==> config.mk <==
export PLATFORM = asap7
export DESIGN_NAME = add_sub_station_flat
export DESIGN_NICKNAME = d
export VERILOG_FILES = /design/src/rtl/add_sub_station_if.sv /design/src/rtl/add_sub_station.sv /design/src/flat_wrapper.sv
export SDC_FILE = /design/constraint.sdc
export NUM_CORES = 1
export LEC_CHECK = 0
export ABC_AREA = 1
export BUFFER_PORTS_ARGS = -buffer_cell BUFx2_ASAP7_75t_R
export CAP_MARGIN = 20
export CORE_MARGIN = 1.5
export CORE_UTILIZATION = 55
export CORNER = TC
export DETAILED_ROUTE_END_ITERATION = 10
export HOLD_SLACK_MARGIN = 6.0
export PLACE_DENSITY_LB_ADDON = 0.2
export SLEW_MARGIN = 20
export SYNTH_ARGS = -nofsm -noshare
export SYNTH_HDL_FRONTEND = slang
export SYNTH_SLANG_ARGS = --single-unit
==> constraint.sdc <==
# times in ps, capacitances in fF
create_clock -name clk -period 580 [get_ports clk]
set_input_delay 0 -clock clk [delete_from_list [all_inputs] [get_ports clk]]
set_output_delay 0 -clock clk [all_outputs]
set_load 2 [all_outputs]
==> src/rtl/add_sub_station_if.sv <==
// Issue, CDB snoop, functional-unit and broadcast signals of the add/sub
// reservation station. The slave modport is the station itself; the master
// modport is its environment (decoder, CDB, functional unit).
interface add_sub_station_if;
    logic       issue_valid;
    logic       issue_ready;
    logic [2:0] issue_op;
    logic [2:0] issue_dest;
    logic [8:0] issue_vj;
    logic [8:0] issue_vk;
    logic [2:0] issue_qj;
    logic [2:0] issue_qk;
    logic [2:0] issue_tag;

    logic       cdb_valid;
    logic [2:0] cdb_tag;
    logic [8:0] cdb_data;

    logic       fu_run;
    logic [8:0] fu_x;
    logic [8:0] fu_y;
    logic [2:0] fu_op;
    logic [2:0] fu_dest;
    logic [2:0] fu_label;
    logic       fu_done;
    logic [8:0] fu_result;

    logic       bc_valid;
    logic [2:0] bc_tag;
    logic [8:0] bc_data;
    logic [2:0] bc_dest;

    logic       err;

    modport master (
        output issue_valid, issue_op, issue_dest, issue_vj, issue_vk, issue_qj, issue_qk,
        output cdb_valid, cdb_tag, cdb_data,
        output fu_done, fu_result,
        input  issue_ready, issue_tag,
        input  fu_run, fu_x, fu_y, fu_op, fu_dest, fu_label,
        input  bc_valid, bc_tag, bc_data, bc_dest,
        input  err
    );

    modport slave (
        input  issue_valid, issue_op, issue_dest, issue_vj, issue_vk, issue_qj, issue_qk,
        input  cdb_valid, cdb_tag, cdb_data,
        input  fu_done, fu_result,
        output issue_ready, issue_tag,
        output fu_run, fu_x, fu_y, fu_op, fu_dest, fu_label,
        output bc_valid, bc_tag, bc_data, bc_dest,
        output err
    );
endinterface

==> src/rtl/add_sub_station.sv <==
// Three-entry add/sub reservation station: accepts ADD/SUB at issue, snoops
// the CDB for missing operands, sends one ready entry at a time to the
// functional unit and broadcasts its result for exactly one cycle.
module add_sub_station #(
    parameter int unsigned BASE_TAG = 1
) (
    input logic             clk,
    input logic             reset,
    add_sub_station_if.slave bus
);
    localparam int unsigned N    = 3;
    localparam logic [2:0]  TAG0 = 3'(BASE_TAG);

    typedef enum logic [1:0] {IDLE, EXEC, WRITE} state_t;

    state_t     state_q, state_d;
    logic [N-1:0] busy_q, disp_q;
    logic [2:0] op_q [N];
    logic [2:0] dest_q [N];
    logic [2:0] qj_q [N];
    logic [2:0] qk_q [N];
    logic [8:0] vj_q [N];
    logic [8:0] vk_q [N];
    logic [1:0] sel_q;

    logic       free_found, rdy_found;
    logic [1:0] free_idx, rdy_idx;
    logic       ready, op_ok, accept, fwd_j, fwd_k;
    logic       dispatch, finish, release_e;

    // Lowest free entry for issue and lowest ready entry for dispatch.
    always_comb begin
        free_found = 1'b0;
        free_idx   = '0;
        rdy_found  = 1'b0;
        rdy_idx    = '0;
        for (int unsigned i = 0; i < N; i++) begin
            if (!busy_q[i] && !free_found) begin
                free_found = 1'b1;
                free_idx   = 2'(i);
            end
            if (busy_q[i] && !disp_q[i] && qj_q[i] == '0 && qk_q[i] == '0 && !rdy_found) begin
                rdy_found = 1'b1;
                rdy_idx   = 2'(i);
            end
        end
    end

    // Issue handshake, opcode check and same-cycle CDB forwarding.
    always_comb begin
        ready           = free_found && !reset;
        bus.issue_ready = ready;
        bus.issue_tag   = ready ? TAG0 + {1'b0, free_idx} : '0;
        op_ok           = (bus.issue_op == 3'b000) || (bus.issue_op == 3'b001);
        accept          = bus.issue_valid && ready && op_ok;
        fwd_j           = bus.cdb_valid && bus.issue_qj != '0 && bus.cdb_tag == bus.issue_qj;
        fwd_k           = bus.cdb_valid && bus.issue_qk != '0 && bus.cdb_tag == bus.issue_qk;
    end

    // Dispatch FSM state register.
    always_ff @(posedge clk) begin
        if (reset) state_q <= IDLE;
        else       state_q <= state_d;
    end

    // Dispatch FSM next state and one-cycle control strobes.
    always_comb begin
        state_d   = state_q;
        dispatch  = 1'b0;
        finish    = 1'b0;
        release_e = 1'b0;
        case (state_q)
            IDLE: if (rdy_found) begin
                dispatch = 1'b1;
                state_d  = EXEC;
            end
            EXEC: if (bus.fu_done) begin
                finish  = 1'b1;
                state_d = WRITE;
            end
            WRITE: begin
                release_e = 1'b1;
                state_d   = IDLE;
            end
            default: state_d = IDLE;
        endcase
    end

    // Entry storage: issue fill, CDB snoop, dispatch mark and release.
    always_ff @(posedge clk) begin
        if (reset) begin
            busy_q <= '0;
            disp_q <= '0;
            sel_q  <= '0;
            for (int unsigned i = 0; i < N; i++) begin
                op_q[i]   <= '0;
                dest_q[i] <= '0;
                qj_q[i]   <= '0;
                qk_q[i]   <= '0;
                vj_q[i]   <= '0;
                vk_q[i]   <= '0;
            end
        end else begin
            if (dispatch) sel_q <= rdy_idx;
            for (int unsigned i = 0; i < N; i++) begin
                // Zero q means "value present", so a zero CDB tag never wakes anything.
                if (busy_q[i] && bus.cdb_valid) begin
                    if (qj_q[i] != '0 && qj_q[i] == bus.cdb_tag) begin
                        vj_q[i] <= bus.cdb_data;
                        qj_q[i] <= '0;
                    end
                    if (qk_q[i] != '0 && qk_q[i] == bus.cdb_tag) begin
                        vk_q[i] <= bus.cdb_data;
                        qk_q[i] <= '0;
                    end
                end
                if (accept && free_idx == 2'(i)) begin
                    busy_q[i] <= 1'b1;
                    disp_q[i] <= 1'b0;
                    op_q[i]   <= bus.issue_op;
                    dest_q[i] <= bus.issue_dest;
                    vj_q[i]   <= fwd_j ? bus.cdb_data : bus.issue_vj;
                    vk_q[i]   <= fwd_k ? bus.cdb_data : bus.issue_vk;
                    qj_q[i]   <= fwd_j ? 3'b000 : bus.issue_qj;
                    qk_q[i]   <= fwd_k ? 3'b000 : bus.issue_qk;
                end
                if (dispatch && rdy_idx == 2'(i)) disp_q[i] <= 1'b1;
                if (release_e && sel_q == 2'(i)) begin
                    busy_q[i] <= 1'b0;
                    disp_q[i] <= 1'b0;
                end
            end
        end
    end

    // Registered functional-unit drive, result broadcast and error pulse.
    always_ff @(posedge clk) begin
        if (reset) begin
            bus.fu_run   <= 1'b0;
            bus.fu_x     <= '0;
            bus.fu_y     <= '0;
            bus.fu_op    <= '0;
            bus.fu_dest  <= '0;
            bus.fu_label <= '0;
            bus.bc_valid <= 1'b0;
            bus.bc_tag   <= '0;
            bus.bc_data  <= '0;
            bus.bc_dest  <= '0;
            bus.err      <= 1'b0;
        end else begin
            bus.err <= bus.issue_valid && ready && !op_ok;
            if (dispatch) begin
                bus.fu_run   <= 1'b1;
                bus.fu_x     <= vj_q[rdy_idx];
                bus.fu_y     <= vk_q[rdy_idx];
                bus.fu_op    <= op_q[rdy_idx];
                bus.fu_dest  <= dest_q[rdy_idx];
                bus.fu_label <= TAG0 + {1'b0, rdy_idx};
            end
            if (finish) begin
                bus.fu_run   <= 1'b0;
                bus.bc_valid <= 1'b1;
                bus.bc_tag   <= bus.fu_label;
                bus.bc_data  <= bus.fu_result;
                bus.bc_dest  <= bus.fu_dest;
            end
            if (release_e) begin
                bus.bc_valid <= 1'b0;
                bus.bc_tag   <= '0;
                bus.bc_data  <= '0;
                bus.bc_dest  <= '0;
            end
        end
    end
endmodule

==> src/flat_wrapper.sv <==
// flat-port wrapper written by rule: the top's interface ports become plain ports
module add_sub_station_flat 
#(
    parameter int unsigned BASE_TAG = 1
)
  (clk, reset, bus_issue_valid, bus_issue_op, bus_issue_dest, bus_issue_vj, bus_issue_vk, bus_issue_qj, bus_issue_qk, bus_cdb_valid, bus_cdb_tag, bus_cdb_data, bus_fu_done, bus_fu_result, bus_issue_ready, bus_issue_tag, bus_fu_run, bus_fu_x, bus_fu_y, bus_fu_op, bus_fu_dest, bus_fu_label, bus_bc_valid, bus_bc_tag, bus_bc_data, bus_bc_dest, bus_err);
  add_sub_station_if bus_i ();
  input logic clk;
  input logic reset;
  input wire logic [$bits(bus_i.issue_valid)-1:0] bus_issue_valid;
  input wire logic [$bits(bus_i.issue_op)-1:0] bus_issue_op;
  input wire logic [$bits(bus_i.issue_dest)-1:0] bus_issue_dest;
  input wire logic [$bits(bus_i.issue_vj)-1:0] bus_issue_vj;
  input wire logic [$bits(bus_i.issue_vk)-1:0] bus_issue_vk;
  input wire logic [$bits(bus_i.issue_qj)-1:0] bus_issue_qj;
  input wire logic [$bits(bus_i.issue_qk)-1:0] bus_issue_qk;
  input wire logic [$bits(bus_i.cdb_valid)-1:0] bus_cdb_valid;
  input wire logic [$bits(bus_i.cdb_tag)-1:0] bus_cdb_tag;
  input wire logic [$bits(bus_i.cdb_data)-1:0] bus_cdb_data;
  input wire logic [$bits(bus_i.fu_done)-1:0] bus_fu_done;
  input wire logic [$bits(bus_i.fu_result)-1:0] bus_fu_result;
  output wire logic [$bits(bus_i.issue_ready)-1:0] bus_issue_ready;
  output wire logic [$bits(bus_i.issue_tag)-1:0] bus_issue_tag;
  output wire logic [$bits(bus_i.fu_run)-1:0] bus_fu_run;
  output wire logic [$bits(bus_i.fu_x)-1:0] bus_fu_x;
  output wire logic [$bits(bus_i.fu_y)-1:0] bus_fu_y;
  output wire logic [$bits(bus_i.fu_op)-1:0] bus_fu_op;
  output wire logic [$bits(bus_i.fu_dest)-1:0] bus_fu_dest;
  output wire logic [$bits(bus_i.fu_label)-1:0] bus_fu_label;
  output wire logic [$bits(bus_i.bc_valid)-1:0] bus_bc_valid;
  output wire logic [$bits(bus_i.bc_tag)-1:0] bus_bc_tag;
  output wire logic [$bits(bus_i.bc_data)-1:0] bus_bc_data;
  output wire logic [$bits(bus_i.bc_dest)-1:0] bus_bc_dest;
  output wire logic [$bits(bus_i.err)-1:0] bus_err;
  assign bus_i.issue_valid = bus_issue_valid;
  assign bus_i.issue_op = bus_issue_op;
  assign bus_i.issue_dest = bus_issue_dest;
  assign bus_i.issue_vj = bus_issue_vj;
  assign bus_i.issue_vk = bus_issue_vk;
  assign bus_i.issue_qj = bus_issue_qj;
  assign bus_i.issue_qk = bus_issue_qk;
  assign bus_i.cdb_valid = bus_cdb_valid;
  assign bus_i.cdb_tag = bus_cdb_tag;
  assign bus_i.cdb_data = bus_cdb_data;
  assign bus_i.fu_done = bus_fu_done;
  assign bus_i.fu_result = bus_fu_result;
  assign bus_issue_ready = bus_i.issue_ready;
  assign bus_issue_tag = bus_i.issue_tag;
  assign bus_fu_run = bus_i.fu_run;
  assign bus_fu_x = bus_i.fu_x;
  assign bus_fu_y = bus_i.fu_y;
  assign bus_fu_op = bus_i.fu_op;
  assign bus_fu_dest = bus_i.fu_dest;
  assign bus_fu_label = bus_i.fu_label;
  assign bus_bc_valid = bus_i.bc_valid;
  assign bus_bc_tag = bus_i.bc_tag;
  assign bus_bc_data = bus_i.bc_data;
  assign bus_bc_dest = bus_i.bc_dest;
  assign bus_err = bus_i.err;
  add_sub_station #(.BASE_TAG(BASE_TAG)) u_core (.clk(clk), .reset(reset), .bus(bus_i));
endmodule
==> results.sh, run 1 <==
export IMPL_die_w_microns=18.05
export IMPL_worst_path_max_delay_cell="NAND2x2_ASAP7_75t_R"
export IMPL_number_of_non_filler_instances_in_the_completed_layout=1395
export IMPL_area_share_of_and_or_nand_nor_cells_after_synthesis=0.2619
export IMPL_worstReg2RegStart="u_core.busy_q[0]"
export IMPL_synth_compound_area_share=0.3042
export IMPL_ys_ff_latch=135
export IMPL_min_period_ps=457.3
export IMPL_async_flop_share=0
export IMPL_m3RoutedLength_microns=1349
export IMPL_route_detailed_vias_per_inst=6.659
export IMPL_drive_above_1_share=0.3907
export IMPL_holdPathStages=7
export IMPL_number_of_global_route_vias_before_repair=8896
export IMPL_dr_pass1_iters=3
export IMPL_worst_slew_pin_transition_ps=166.8
export IMPL_count_of_distinct_cell_types_in_the_synthesized_netlist=30
export IMPL_min_delay_start="bus_cdb_data[8]"
export IMPL_max_clock_freq_ghz=2.187
export IMPL_yosys_area_share_xor_xnor=0.02832
export IMPL_routed_wl_m4_microns=227
export IMPL_share_of_the_clock_period_used_by_the_worst_path_after_layout=0.7884
export IMPL_slew_headroom=0.4787
export IMPL_seq_area_frac_synth=0.3160
export IMPL_placed_cell_area_sq_um=131.1
export IMPL_area_growth_synth_to_final_pct=23.04
export IMPL_switching_share=0.2690
export IMPL_global_route_usage_m3=0.2197
export IMPL_grt_util_m4=0.02677
export IMPL_final_hold_viol_count=0
export IMPL_crit_path_start="u_core.busy_q[0]"
export IMPL_hold_path_class="input pin to flop"
export IMPL_timing_final_setup_violations=0
export IMPL_syn_inst=977
export IMPL_critical_path_class="flop to flop"
export IMPL_synth_largest_type_area_fraction=0.3160
export IMPL_clock_sink_count=135
export IMPL_clk_latency_ps=86
export IMPL_syn_avg_cell_area_sq_um=0.1275
export IMPL_yosys_warnings=5
export IMPL_grtUsagem2=0.2541
export IMPL_worst_setup_path_start_kind="flop"
export IMPL_postSynth_topFlopCell="DFFHQNx1_ASAP7_75t_R"
export IMPL_largest_family_of_logic_cells_by_synthesized_area="compound AO/OA/AOI/OAI gates"
export IMPL_result_of_the_run="complete, no violations"
export IMPL_post_drt_wl_per_cell_microns=2.015
export IMPL_sequential_power_share=0.396
export IMPL_rsz0062_at_grt="false"
export IMPL_clock_power_share=0.440
export IMPL_cts_max_level=4
export IMPL_worst_path_most_repeated_cell="AOI21x1_ASAP7_75t_R"
export IMPL_synth_area_top_cells="DFFHQNx1_ASAP7_75t_R, AOI21x1_ASAP7_75t_R, OAI21x1_ASAP7_75t_R"
export IMPL_die_height_microns=18.05
export IMPL_dieArea_sq_um=325.8
export IMPL_cellPowerDensity_mw_per_mm2=4818
export IMPL_post_synth_most_frequent_cells="AOI21x1_ASAP7_75t_R, DFFHQNx1_ASAP7_75t_R, INVx1_ASAP7_75t_R"
export IMPL_worst_ep_arrival_time_ps=531
export IMPL_global_route_peak_usage_layer="M2"
export IMPL_initial_core_util=0.5589
export IMPL_post_cts_resized=0
export IMPL_antenna_cells_inserted=0
export IMPL_cp_max_fanout=30
export IMPL_peakVddDrop_uv=2709
export IMPL_core_sq_um=222.9
export IMPL_power_net_switching_mw=0.1987
export IMPL_max_cap_viol_count=0
export IMPL_tritoncts="built"
export IMPL_post_dp_hpwl_microns=2009
export IMPL_port_buffers=99
export IMPL_post_route_drc_count=0
export IMPL_synthMostInstantiatedCell="AOI21x1_ASAP7_75t_R"
export IMPL_crit_required_ps=653
export IMPL_via_count=9290
export IMPL_filler_cell_count=1124
export IMPL_clock_slew_at_the_register_clock_pins_of_the_worst_setup_and_hold_paths_ps=16
export IMPL_wirelength_microns=2811
export IMPL_global_route_overflow=0
export IMPL_global_route_usage_total=0.1076
export IMPL_grt_max_degree=31
export IMPL_post_place_cells=1143
export IMPL_design_portCount=105
export IMPL_finalWeightedCongestion=0.5743
export IMPL_rr_worst_depth=9
export IMPL_setup_tns_ps=0
export IMPL_synth_area_sq_um=124.6
export IMPL_wirelength_m2_microns=1178
export IMPL_drt_iter0_drc=178
export IMPL_numCtsBuffers=17
export IMPL_synth_top_area_cell="DFFHQNx1_ASAP7_75t_R"
export IMPL_synth_adder_area_share=0
export IMPL_finalNetCount=1329
export IMPL_finalInstanceArea_sq_um=153.3
export IMPL_ctsRootBufferMaster="BUFx4_ASAP7_75t_R"
export IMPL_postRouteAntennaNets=0
export IMPL_cts_root_to_sink_buffers=2
export IMPL_p_leak_nw=138.4
export IMPL_crit_chain="NOR2x2 > AOI21x1 > NAND3x2 > INVx3 > NAND2x1 > NAND2x2 > OAI21x1 > AOI21x1 > BUFx2"
export IMPL_floorplan_rows=55
export IMPL_grt_first_pass_wirelength_microns=4490
export IMPL_drv_slew=0
export IMPL_clock_skew_final_ps=5.847
export IMPL_hold_slack_ps=10.50
export IMPL_critical_path_max_stage_delay_ps=86
export IMPL_p_int_mw=0.5398
export IMPL_setup_worst_path_end_class="flop"
export IMPL_power_frac_comb=0.164
-- cell usage in the layout, fill, tap and decap left out, types with 6 or more instances in the layout --
cell type,synthesis,final
AND2x2_ASAP7_75t_R,44,44
AO21x1_ASAP7_75t_R,20,20
AO22x2_ASAP7_75t_R,6,6
AOI21x1_ASAP7_75t_R,139,139
BUFx10_ASAP7_75t_R,0,16
BUFx2_ASAP7_75t_R,32,320
BUFx3_ASAP7_75t_R,12,6
DFFHQNx1_ASAP7_75t_R,135,135
INVx1_ASAP7_75t_R,131,131
NAND2x1_ASAP7_75t_R,64,64
NAND3x1_ASAP7_75t_R,72,72
NOR2x1_ASAP7_75t_R,93,93
NOR2x2_ASAP7_75t_R,6,6
OA21x2_ASAP7_75t_R,49,49
OAI21x1_ASAP7_75t_R,101,101
OAI22x1_ASAP7_75t_R,12,12
XNOR2x2_ASAP7_75t_R,18,18
-- critical path: cells and delay by family, from the launching register on --
| family | cells | cell delay [ps] |
|---|---|---|
| AND/OR/NAND/NOR | 4 | 208 |
| flip-flops | 1 | 79 |
| AO/OA/AOI/OAI | 3 | 69 |
| buffers and inverters | 2 | 68 |
-- logic make-up after synthesis --
logic type	count (synthesis)
AOI/OAI and AO/OA	331
xor gates and xnor gates	22
buffers and inverters	192
DFF	135
other	1
and+or+nand+nor	296
-- power by group through the flow --
stage                     combinational, mW  sequential (mW)  clock (mW)
after floorplan                      0.0808            0.300           0
after global placement               0.0956            0.301           0
after detailed placement             0.0964            0.302           0
after CTS                             0.119            0.293       0.326
after global routing                  0.126            0.293       0.335
final                                 0.121            0.293       0.325
-- cell type report --
cell class | instances | area [sq um] | share of cell area
Inverter | 136 | 6.051 | 0.03947
Timing Repair Buffer | 329 | 24.29 | 0.1585
Tap cell | 110 | 3.208 | 0.02092
Clock inverter | 9 | 0.8748 | 0.005707
Clock buffer | 22 | 5.234 | 0.03414
Tie cell | 5 | 0.2187 | 0.001427
Sequential cell | 135 | 39.37 | 0.2568
Multi-Input combinational cell | 649 | 74.05 | 0.4831
-- per-layer routing --
layer	share of wire	up-vias
M3	0.48	435
M5	0.020	0
M7	0	-
M1	-	3770
M4	0.081	60
M2	0.42	5025
M6	0	0
-- worst paths after layout --
| kind | to | slack [ps] |
|---|---|---|
| setup / recovery | u_core.vk_q[2][7] | 123 |
| setup reg to reg | u_core.vk_q[2][7] | 123 |
| hold / removal | u_core.vk_q[0][8] | 11 |
| hold reg to reg | u_core.busy_q[2] | 57 |
-- what timing repair did --
item / in CTS / in global routing
hold buffers: 219 / 2
hold endpoints to repair: 110 / 3
setup buffers: 0 / 0
-- sequential cells by signal, indices dropped and copies added (netlist names), 3 cells and up --
name,count
u_core.dest_q,9
u_core.busy_q,3
u_core.qk_q,9
u_core.op_q,3
u_core.bus.bc_dest,3
u_core.bus.bc_data,9
u_core.bus.fu_x,9
u_core.qj_q,9
u_core.bus.fu_dest,3
u_core.vj_q,27
u_core.bus.fu_y,9
u_core.vk_q,27
u_core.disp_q,3
-- per-stage QoR --
| stage | setup slack (ps) | util | total power, mW |
|---|---|---|---|
| global route | 104.5 | 0.6876 | 0.7542 |
| detailed placement | 138.3 | 0.5880 | 0.3979 |
| global placement | 145.3 | 0.5867 | 0.3971 |
| CTS | 127.7 | 0.6870 | 0.7377 |
| floorplan | 264.5 | - | 0.3806 |
| finish | 122.7 | 0.6876 | 0.7386 |
No activity file was read; power rests on OpenSTA's default activity.
==> run 2: changes to the inputs <==
==> constraint.sdc (replaced) <==
# times in ps, capacitances in fF
create_clock -name clk -period 450 [get_ports clk]
set_input_delay 0 -clock clk [delete_from_list [all_inputs] [get_ports clk]]
set_output_delay 0 -clock clk [all_outputs]
set_load 2 [all_outputs]
==> results.sh, run 2 (same netlist as run 1, synthesis figures left out) <==
export IMPL_dp_worst_setup_slack_ps=59.51
export IMPL_critical_path_class="flop to flop"
export IMPL_dieArea_sq_um=325.8
export IMPL_hold_slack_ps=7.767
export IMPL_fin_util=0.6929
export IMPL_layout_top_registers="u_core.vj_q: 27 flops, u_core.vk_q: 27 flops"
export IMPL_cts_max_level=4
export IMPL_cellPowerDensity_mw_per_mm2=6114
export IMPL_critical_path_buf_inv_count=3
export IMPL_antenna_cells_inserted=0
export IMPL_grt_first_pass_wirelength_microns=4545
export IMPL_critical_path_reg2reg_endpoint="u_core.vj_q[2][6]"
export IMPL_post_place_cells=1150
export IMPL_finalInstanceArea_sq_um=154.5
export IMPL_wirelength_microns=2835
export IMPL_number_of_global_route_vias_before_repair=8951
export IMPL_rr_worst_depth=10
export IMPL_share_of_the_clock_period_used_by_the_worst_path_after_layout=0.9582
export IMPL_clock_sink_count=135
export IMPL_placed_cell_area_sq_um=131.6
export IMPL_layout_cells_most_common_list="BUFx2_ASAP7_75t_R, AOI21x1_ASAP7_75t_R, DFFHQNx1_ASAP7_75t_R"
export IMPL_setup_slack_ps=18.80
export IMPL_design_portCount=105
export IMPL_filler_cell_count=1108
export IMPL_holdPathStages=6
export IMPL_dr_pass1_iters=4
export IMPL_drive_above_1_share=0.3977
export IMPL_numCtsBuffers=17
export IMPL_final_hold_viol_count=0
export IMPL_worst_setup_path_start_kind="flop"
export IMPL_worst_ep_arrival_time_ps=503
export IMPL_clk_latency_ps=91
export IMPL_clock_slew_at_the_register_clock_pins_of_the_worst_setup_and_hold_paths_ps=17
export IMPL_min_delay_start="bus_issue_dest[2]"
export IMPL_timing_hold_worst_endpoint="u_core.dest_q[0][2]"
export IMPL_worst_path_max_delay_cell="NAND2x2_ASAP7_75t_R"
export IMPL_result_of_the_run="complete, no violations"
export IMPL_drv_slew=0
export IMPL_global_route_overflow=0
export IMPL_totalPowerFinal_mw=0.9444
export IMPL_drt_iter0_drc=155
export IMPL_peakVddDrop_uv=2712
export IMPL_tritoncts="built"
export IMPL_post_drt_wl_per_cell_microns=2.011
export IMPL_crit_family="simple AND/OR/NAND/NOR gates"
export IMPL_finalWeightedCongestion=0.5808
export IMPL_route_detailed_vias_per_inst=6.625
export IMPL_die_height_microns=18.05
export IMPL_number_of_non_filler_instances_in_the_completed_layout=1410
export IMPL_setup_tns_ps=0
export IMPL_global_route_usage_total=0.1085
export IMPL_p_leak_nw=139.8
export IMPL_crit_chain="NOR2x2 > AOI21x1 > NAND3x2 > BUFx2 > INVx3 > NAND2x1 > NAND2x2 > OAI21x1 > AOI21x1 > BUFx2"
export IMPL_port_buffers=99
export IMPL_postRouteAntennaNets=0
export IMPL_crit_required_ps=522
export IMPL_area_growth_synth_to_final_pct=23.98
export IMPL_min_period_ps=431.2
export IMPL_post_cts_resized=0
export IMPL_max_clock_freq_ghz=2.319
export IMPL_core_sq_um=222.9
export IMPL_grt_max_degree=29
export IMPL_floorplan_rows=55
export IMPL_rsz0062_at_grt="false"
export IMPL_layout_cells_most_common="BUFx2_ASAP7_75t_R"
export IMPL_die_w_microns=18.05
export IMPL_worstReg2RegStart="u_core.busy_q[0]"
export IMPL_cp_max_fanout=18
export IMPL_timing_final_setup_violations=0
export IMPL_cts_root_to_sink_buffers=2
export IMPL_post_dp_hpwl_microns=2035
export IMPL_crit_path_start="u_core.busy_q[0]"
export IMPL_critical_path_max_stage_delay_ps=83
export IMPL_post_cts_repair_setup_buffers=0
export IMPL_via_count=9341
export IMPL_clock_skew_final_ps=13.07
export IMPL_worst_slew_pin_transition_ps=158.8
export IMPL_setup_worst_path_end_class="flop"
export IMPL_max_cap_viol_count=0
export IMPL_initial_core_util=0.5589
export IMPL_worst_r2r_setup_slack_ps=19
export IMPL_finalNetCount=1343
export IMPL_post_route_drc_count=0
export IMPL_ctsRootBufferMaster="BUFx4_ASAP7_75t_R"
export IMPL_hold_path_class="input pin to flop"
export IMPL_slew_headroom=0.5036
-- run 2: cell count changes in the layout (fill, tap and decap cells not counted), sizes merged --
cell	before	now
CKINVDC	0	1
INV	145	146
BUF	351	364
-- run 2: how the worst max path moves through the flow --
| stage | end | slack (ps) | cells past startpoint |
|---|---|---|---|
| after floorplan | u_core.bus.fu_dest[0] | 135 | 8 |
| after global placement | u_core.vk_q[2][7] | 66 | 8 |
| after detailed placement | u_core.vj_q[2][4] | 60 | 8 |
| after CTS | u_core.vj_q[2][4] | 28 | 10 |
| after global routing | u_core.vj_q[2][1] | 2 | 10 |
| final | u_core.vj_q[2][6] | 19 | 10 |
-- run 2: power breakdown --
| group | total [mW] | internal (mW) | switching, mW |
|---|---|---|---|
| clock network | 0.411 | 0.242 | 0.169 |
| logic | 0.157 | 0.0679 | 0.0889 |
| registers | 0.377 | 0.369 | 0.00763 |
-- run 2: layout make-up --
| type | count | area, sq um | area share |
|---|---|---|---|
| sequential | 135 | 39.37 | 0.2549 |
| tie | 5 | 0.2187 | 0.001416 |
| multi-input combinational | 649 | 74.05 | 0.4794 |
| timing repair buffer | 343 | 25.35 | 0.1641 |
| clock buffer | 21 | 4.797 | 0.03106 |
| inverter | 136 | 6.051 | 0.03917 |
| clock inverter | 11 | 1.414 | 0.009156 |
| tap | 110 | 3.208 | 0.02077 |
-- run 2: routing by layer --
layer  wire, microns  track usage  vias to the layer above  part of all wire
M1                 -            -                     3799                 -
M7                 0            0                        -                 0
M2              1166       0.2587                     5037              0.41
M6                 0            0                        0                 0
M4               231      0.02617                       54             0.081
M3              1377       0.2194                      451              0.49
M5                59      0.02239                        0             0.021
-- run 2: what timing repair did --
action | in CTS | in global routing
endpoints found under the setup margin | 0 | 0
hold endpoints to repair | 117 | 3
hold buffers | 226 | 2
-- run 2: worst reg2reg max path: stages (launching register included) --
cell,delay [ps]
DFFHQNx1_ASAP7_75t_R,80
NOR2x2_ASAP7_75t_R,23
AOI21x1_ASAP7_75t_R,31
NAND3x2_ASAP7_75t_R,18
BUFx2_ASAP7_75t_R,28
INVx3_ASAP7_75t_R,25
NAND2x1_ASAP7_75t_R,59
NAND2x2_ASAP7_75t_R,85
OAI21x1_ASAP7_75t_R,28
AOI21x1_ASAP7_75t_R,15
BUFx2_ASAP7_75t_R,19
==> run 3: changes to the inputs <==
--- a/config.mk
+++ b/config.mk
@@ -13,7 +13,7 @@
 export CORNER = TC
 export DETAILED_ROUTE_END_ITERATION = 10
 export HOLD_SLACK_MARGIN = 6.0
-export PLACE_DENSITY_LB_ADDON = 0.2
+export PLACE_DENSITY = 0.77
 export SLEW_MARGIN = 20
 export SYNTH_ARGS = -nofsm -noshare
 export SYNTH_HDL_FRONTEND = slang
==> results.sh, run 3 (same netlist as run 1, synthesis figures left out) <==
export IMPL_numCtsBuffers=17
export IMPL_holdPathStages=6
export IMPL_dieArea_sq_um=325.8
export IMPL_finalNetCount=1340
export IMPL_max_clock_freq_ghz=2.489
export IMPL_drv_slew=0
export IMPL_finalWeightedCongestion=0.6075
export IMPL_cp_max_fanout=19
export IMPL_die_height_microns=18.05
export IMPL_routed_wl_m4_microns=264
export IMPL_worst_setup_path_start_kind="flop"
export IMPL_m3RoutedLength_microns=1339
export IMPL_cts_max_level=4
export IMPL_clock_skew_final_ps=6.436
export IMPL_rsz0062_at_grt="false"
export IMPL_grt_max_degree=29
export IMPL_result_of_the_run="complete, no violations"
export IMPL_final_hold_viol_count=0
export IMPL_wirelength_microns=2794
export IMPL_min_period_ps=401.7
export IMPL_setup_tns_ps=0
export IMPL_drive_above_1_share=0.3958
export IMPL_initial_core_util=0.5589
export IMPL_placed_cell_area_sq_um=131.6
export IMPL_number_of_global_route_vias_before_repair=9008
export IMPL_area_growth_synth_to_final_pct=23.24
export IMPL_floorplan_rows=55
export IMPL_worst_slew_pin_transition_ps=159.2
export IMPL_max_cap_viol_count=0
export IMPL_wirelength_m2_microns=1123
export IMPL_power_frac_comb=0.171
export IMPL_core_sq_um=222.9
export IMPL_number_of_non_filler_instances_in_the_completed_layout=1406
export IMPL_post_place_cells=1150
export IMPL_peakVddDrop_uv=2519
export IMPL_design_portCount=105
export IMPL_totalPowerFinal_mw=0.9152
export IMPL_grt_first_pass_wirelength_microns=4507
export IMPL_die_w_microns=18.05
export IMPL_dr_pass1_iters=4
export IMPL_hold_path_class="input pin to flop"
export IMPL_p_int_mw=0.6698
export IMPL_switching_share=0.2680
export IMPL_setup_worst_path_end_class="flop"
export IMPL_hold_buffers=224
export IMPL_clock_slew_at_the_register_clock_pins_of_the_worst_setup_and_hold_paths_ps=15
export IMPL_post_cts_resized=0
export IMPL_power_net_switching_mw=0.2453
export IMPL_clock_sink_count=135
export IMPL_antenna_cells_inserted=0
export IMPL_port_buffers=99
export IMPL_min_delay_start="bus_issue_dest[1]"
export IMPL_post_route_drc_count=0
export IMPL_post_cts_repair_setup_buffers=0
export IMPL_crit_path_start="u_core.busy_q[0]"
export IMPL_layout_cells_most_common_list="BUFx2_ASAP7_75t_R, AOI21x1_ASAP7_75t_R, DFFHQNx1_ASAP7_75t_R"
export IMPL_p_leak_nw=138.8
export IMPL_cellPowerDensity_mw_per_mm2=5961
export IMPL_slew_headroom=0.5025
export IMPL_crit_required_ps=521
export IMPL_worstReg2RegStart="u_core.busy_q[0]"
export IMPL_post_drt_wl_per_cell_microns=1.987
export IMPL_via_count=9377
export IMPL_drt_iter0_drc=185
export IMPL_clock_power_share=0.416
export IMPL_post_dp_hpwl_microns=2014
export IMPL_global_route_usage_total=0.1071
export IMPL_rr_worst_depth=12
export IMPL_route_detailed_vias_per_inst=6.669
export IMPL_share_of_the_clock_period_used_by_the_worst_path_after_layout=0.8928
export IMPL_worst_ep_arrival_time_ps=473
export IMPL_cts_root_to_sink_buffers=2
export IMPL_worst_r2r_setup_slack_ps=48
export IMPL_ctsRootBufferMaster="BUFx4_ASAP7_75t_R"
export IMPL_sequential_power_share=0.413
export IMPL_global_route_overflow=0
export IMPL_finalInstanceArea_sq_um=153.5
export IMPL_tritoncts="built"
export IMPL_critical_path_reg2reg_endpoint="u_core.vj_q[2][5]"
export IMPL_critical_path_class="flop to flop"
export IMPL_crit_end="u_core.vj_q[2][5]"
export IMPL_timing_final_setup_violations=0
export IMPL_layout_top_registers="u_core.vj_q: 27 flops, u_core.vk_q: 27 flops"
export IMPL_clk_latency_ps=85
export IMPL_layout_cells_most_common="BUFx2_ASAP7_75t_R"
export IMPL_postRouteAntennaNets=0
==> run 3: cell types whose count changed in the layout (fill, tap and decap cells not counted) <==
| cell | before | now |
|---|---|---|
| INVx5_ASAP7_75t_R | 4 | 3 |
| CKINVDCx6p67_ASAP7_75t_R | 1 | 0 |
| BUFx2_ASAP7_75t_R | 327 | 325 |
| INVx6_ASAP7_75t_R | 5 | 0 |
| BUFx10_ASAP7_75t_R | 16 | 18 |
| BUFx24_ASAP7_75t_R | 3 | 2 |
| INVx3_ASAP7_75t_R | 3 | 7 |
==> run 3: per-stage QoR <==
step             util  hold slack [ps]  setup slack [ps]
5_1_grt        0.6888            7.257             30.80
3_3_place_gp   0.5905            27.51             80.53
2_1_floorplan       -            10.84             134.5
4_1_cts        0.6884            6.015             56.37
6_report       0.6888            10.82             48.26
3_5_place_dp   0.5905            27.62             75.44
==> run 3: power by group through the flow <==
stage          registers (mW)  clock network, mW  logic (mW)
2_1_floorplan           0.386                  0       0.104
3_3_place_gp            0.389                  0       0.123
3_5_place_dp            0.389                  0       0.124
4_1_cts                 0.378              0.383       0.154
5_1_grt                 0.378              0.395       0.163
6_report                0.378              0.381       0.156
==> run 3: layer usage <==
layer | track usage | part of all wire | vias up
M1 | - | - | 3792
M2 | 0.2513 | 0.40 | 5021
M3 | 0.2152 | 0.48 | 502
M4 | 0.02905 | 0.094 | 62
M5 | 0.02536 | 0.024 | 0
M6 | 0 | 0 | 0
M7 | 0 | 0 | -
==> run 3: how the worst min path moves through the flow <==
stage	slack [ps]	end
after floorplan	11	u_core.bus.bc_data[0]
after global placement	28	u_core.bus.bc_data[7]
after detailed placement	28	u_core.bus.bc_data[8]
after CTS	6	u_core.bus.bc_data[5]
after global routing	7	u_core.dest_q[2][0]
final	11	u_core.dest_q[0][1]
==> run 3: cell type report <==
class | instances | area (sq um)
Multi-Input combinational cell | 649 | 74.05
Fill cell | 1079 | 69.39
Sequential cell | 135 | 39.37
Timing Repair Buffer | 340 | 25.14
Inverter | 136 | 6.051
Clock buffer | 23 | 4.841
Tap cell | 110 | 3.208
Clock inverter | 8 | 0.6707
Tie cell | 5 | 0.2187
==> run 3: critical path: stages (launching register included) <==
cell and delay [ps]:
DFFHQNx1_ASAP7_75t_R 77, NOR2x2_ASAP7_75t_R 22, AOI21x1_ASAP7_75t_R 32, NAND3x2_ASAP7_75t_R 19, BUFx2_ASAP7_75t_R 28, INVx3_ASAP7_75t_R 26
NAND2x2_ASAP7_75t_R 50, AOI21x1_ASAP7_75t_R 29, BUFx2_ASAP7_75t_R 26, NOR2x1_ASAP7_75t_R 9, BUFx2_ASAP7_75t_R 25, AOI21x1_ASAP7_75t_R 10
BUFx2_ASAP7_75t_R 19
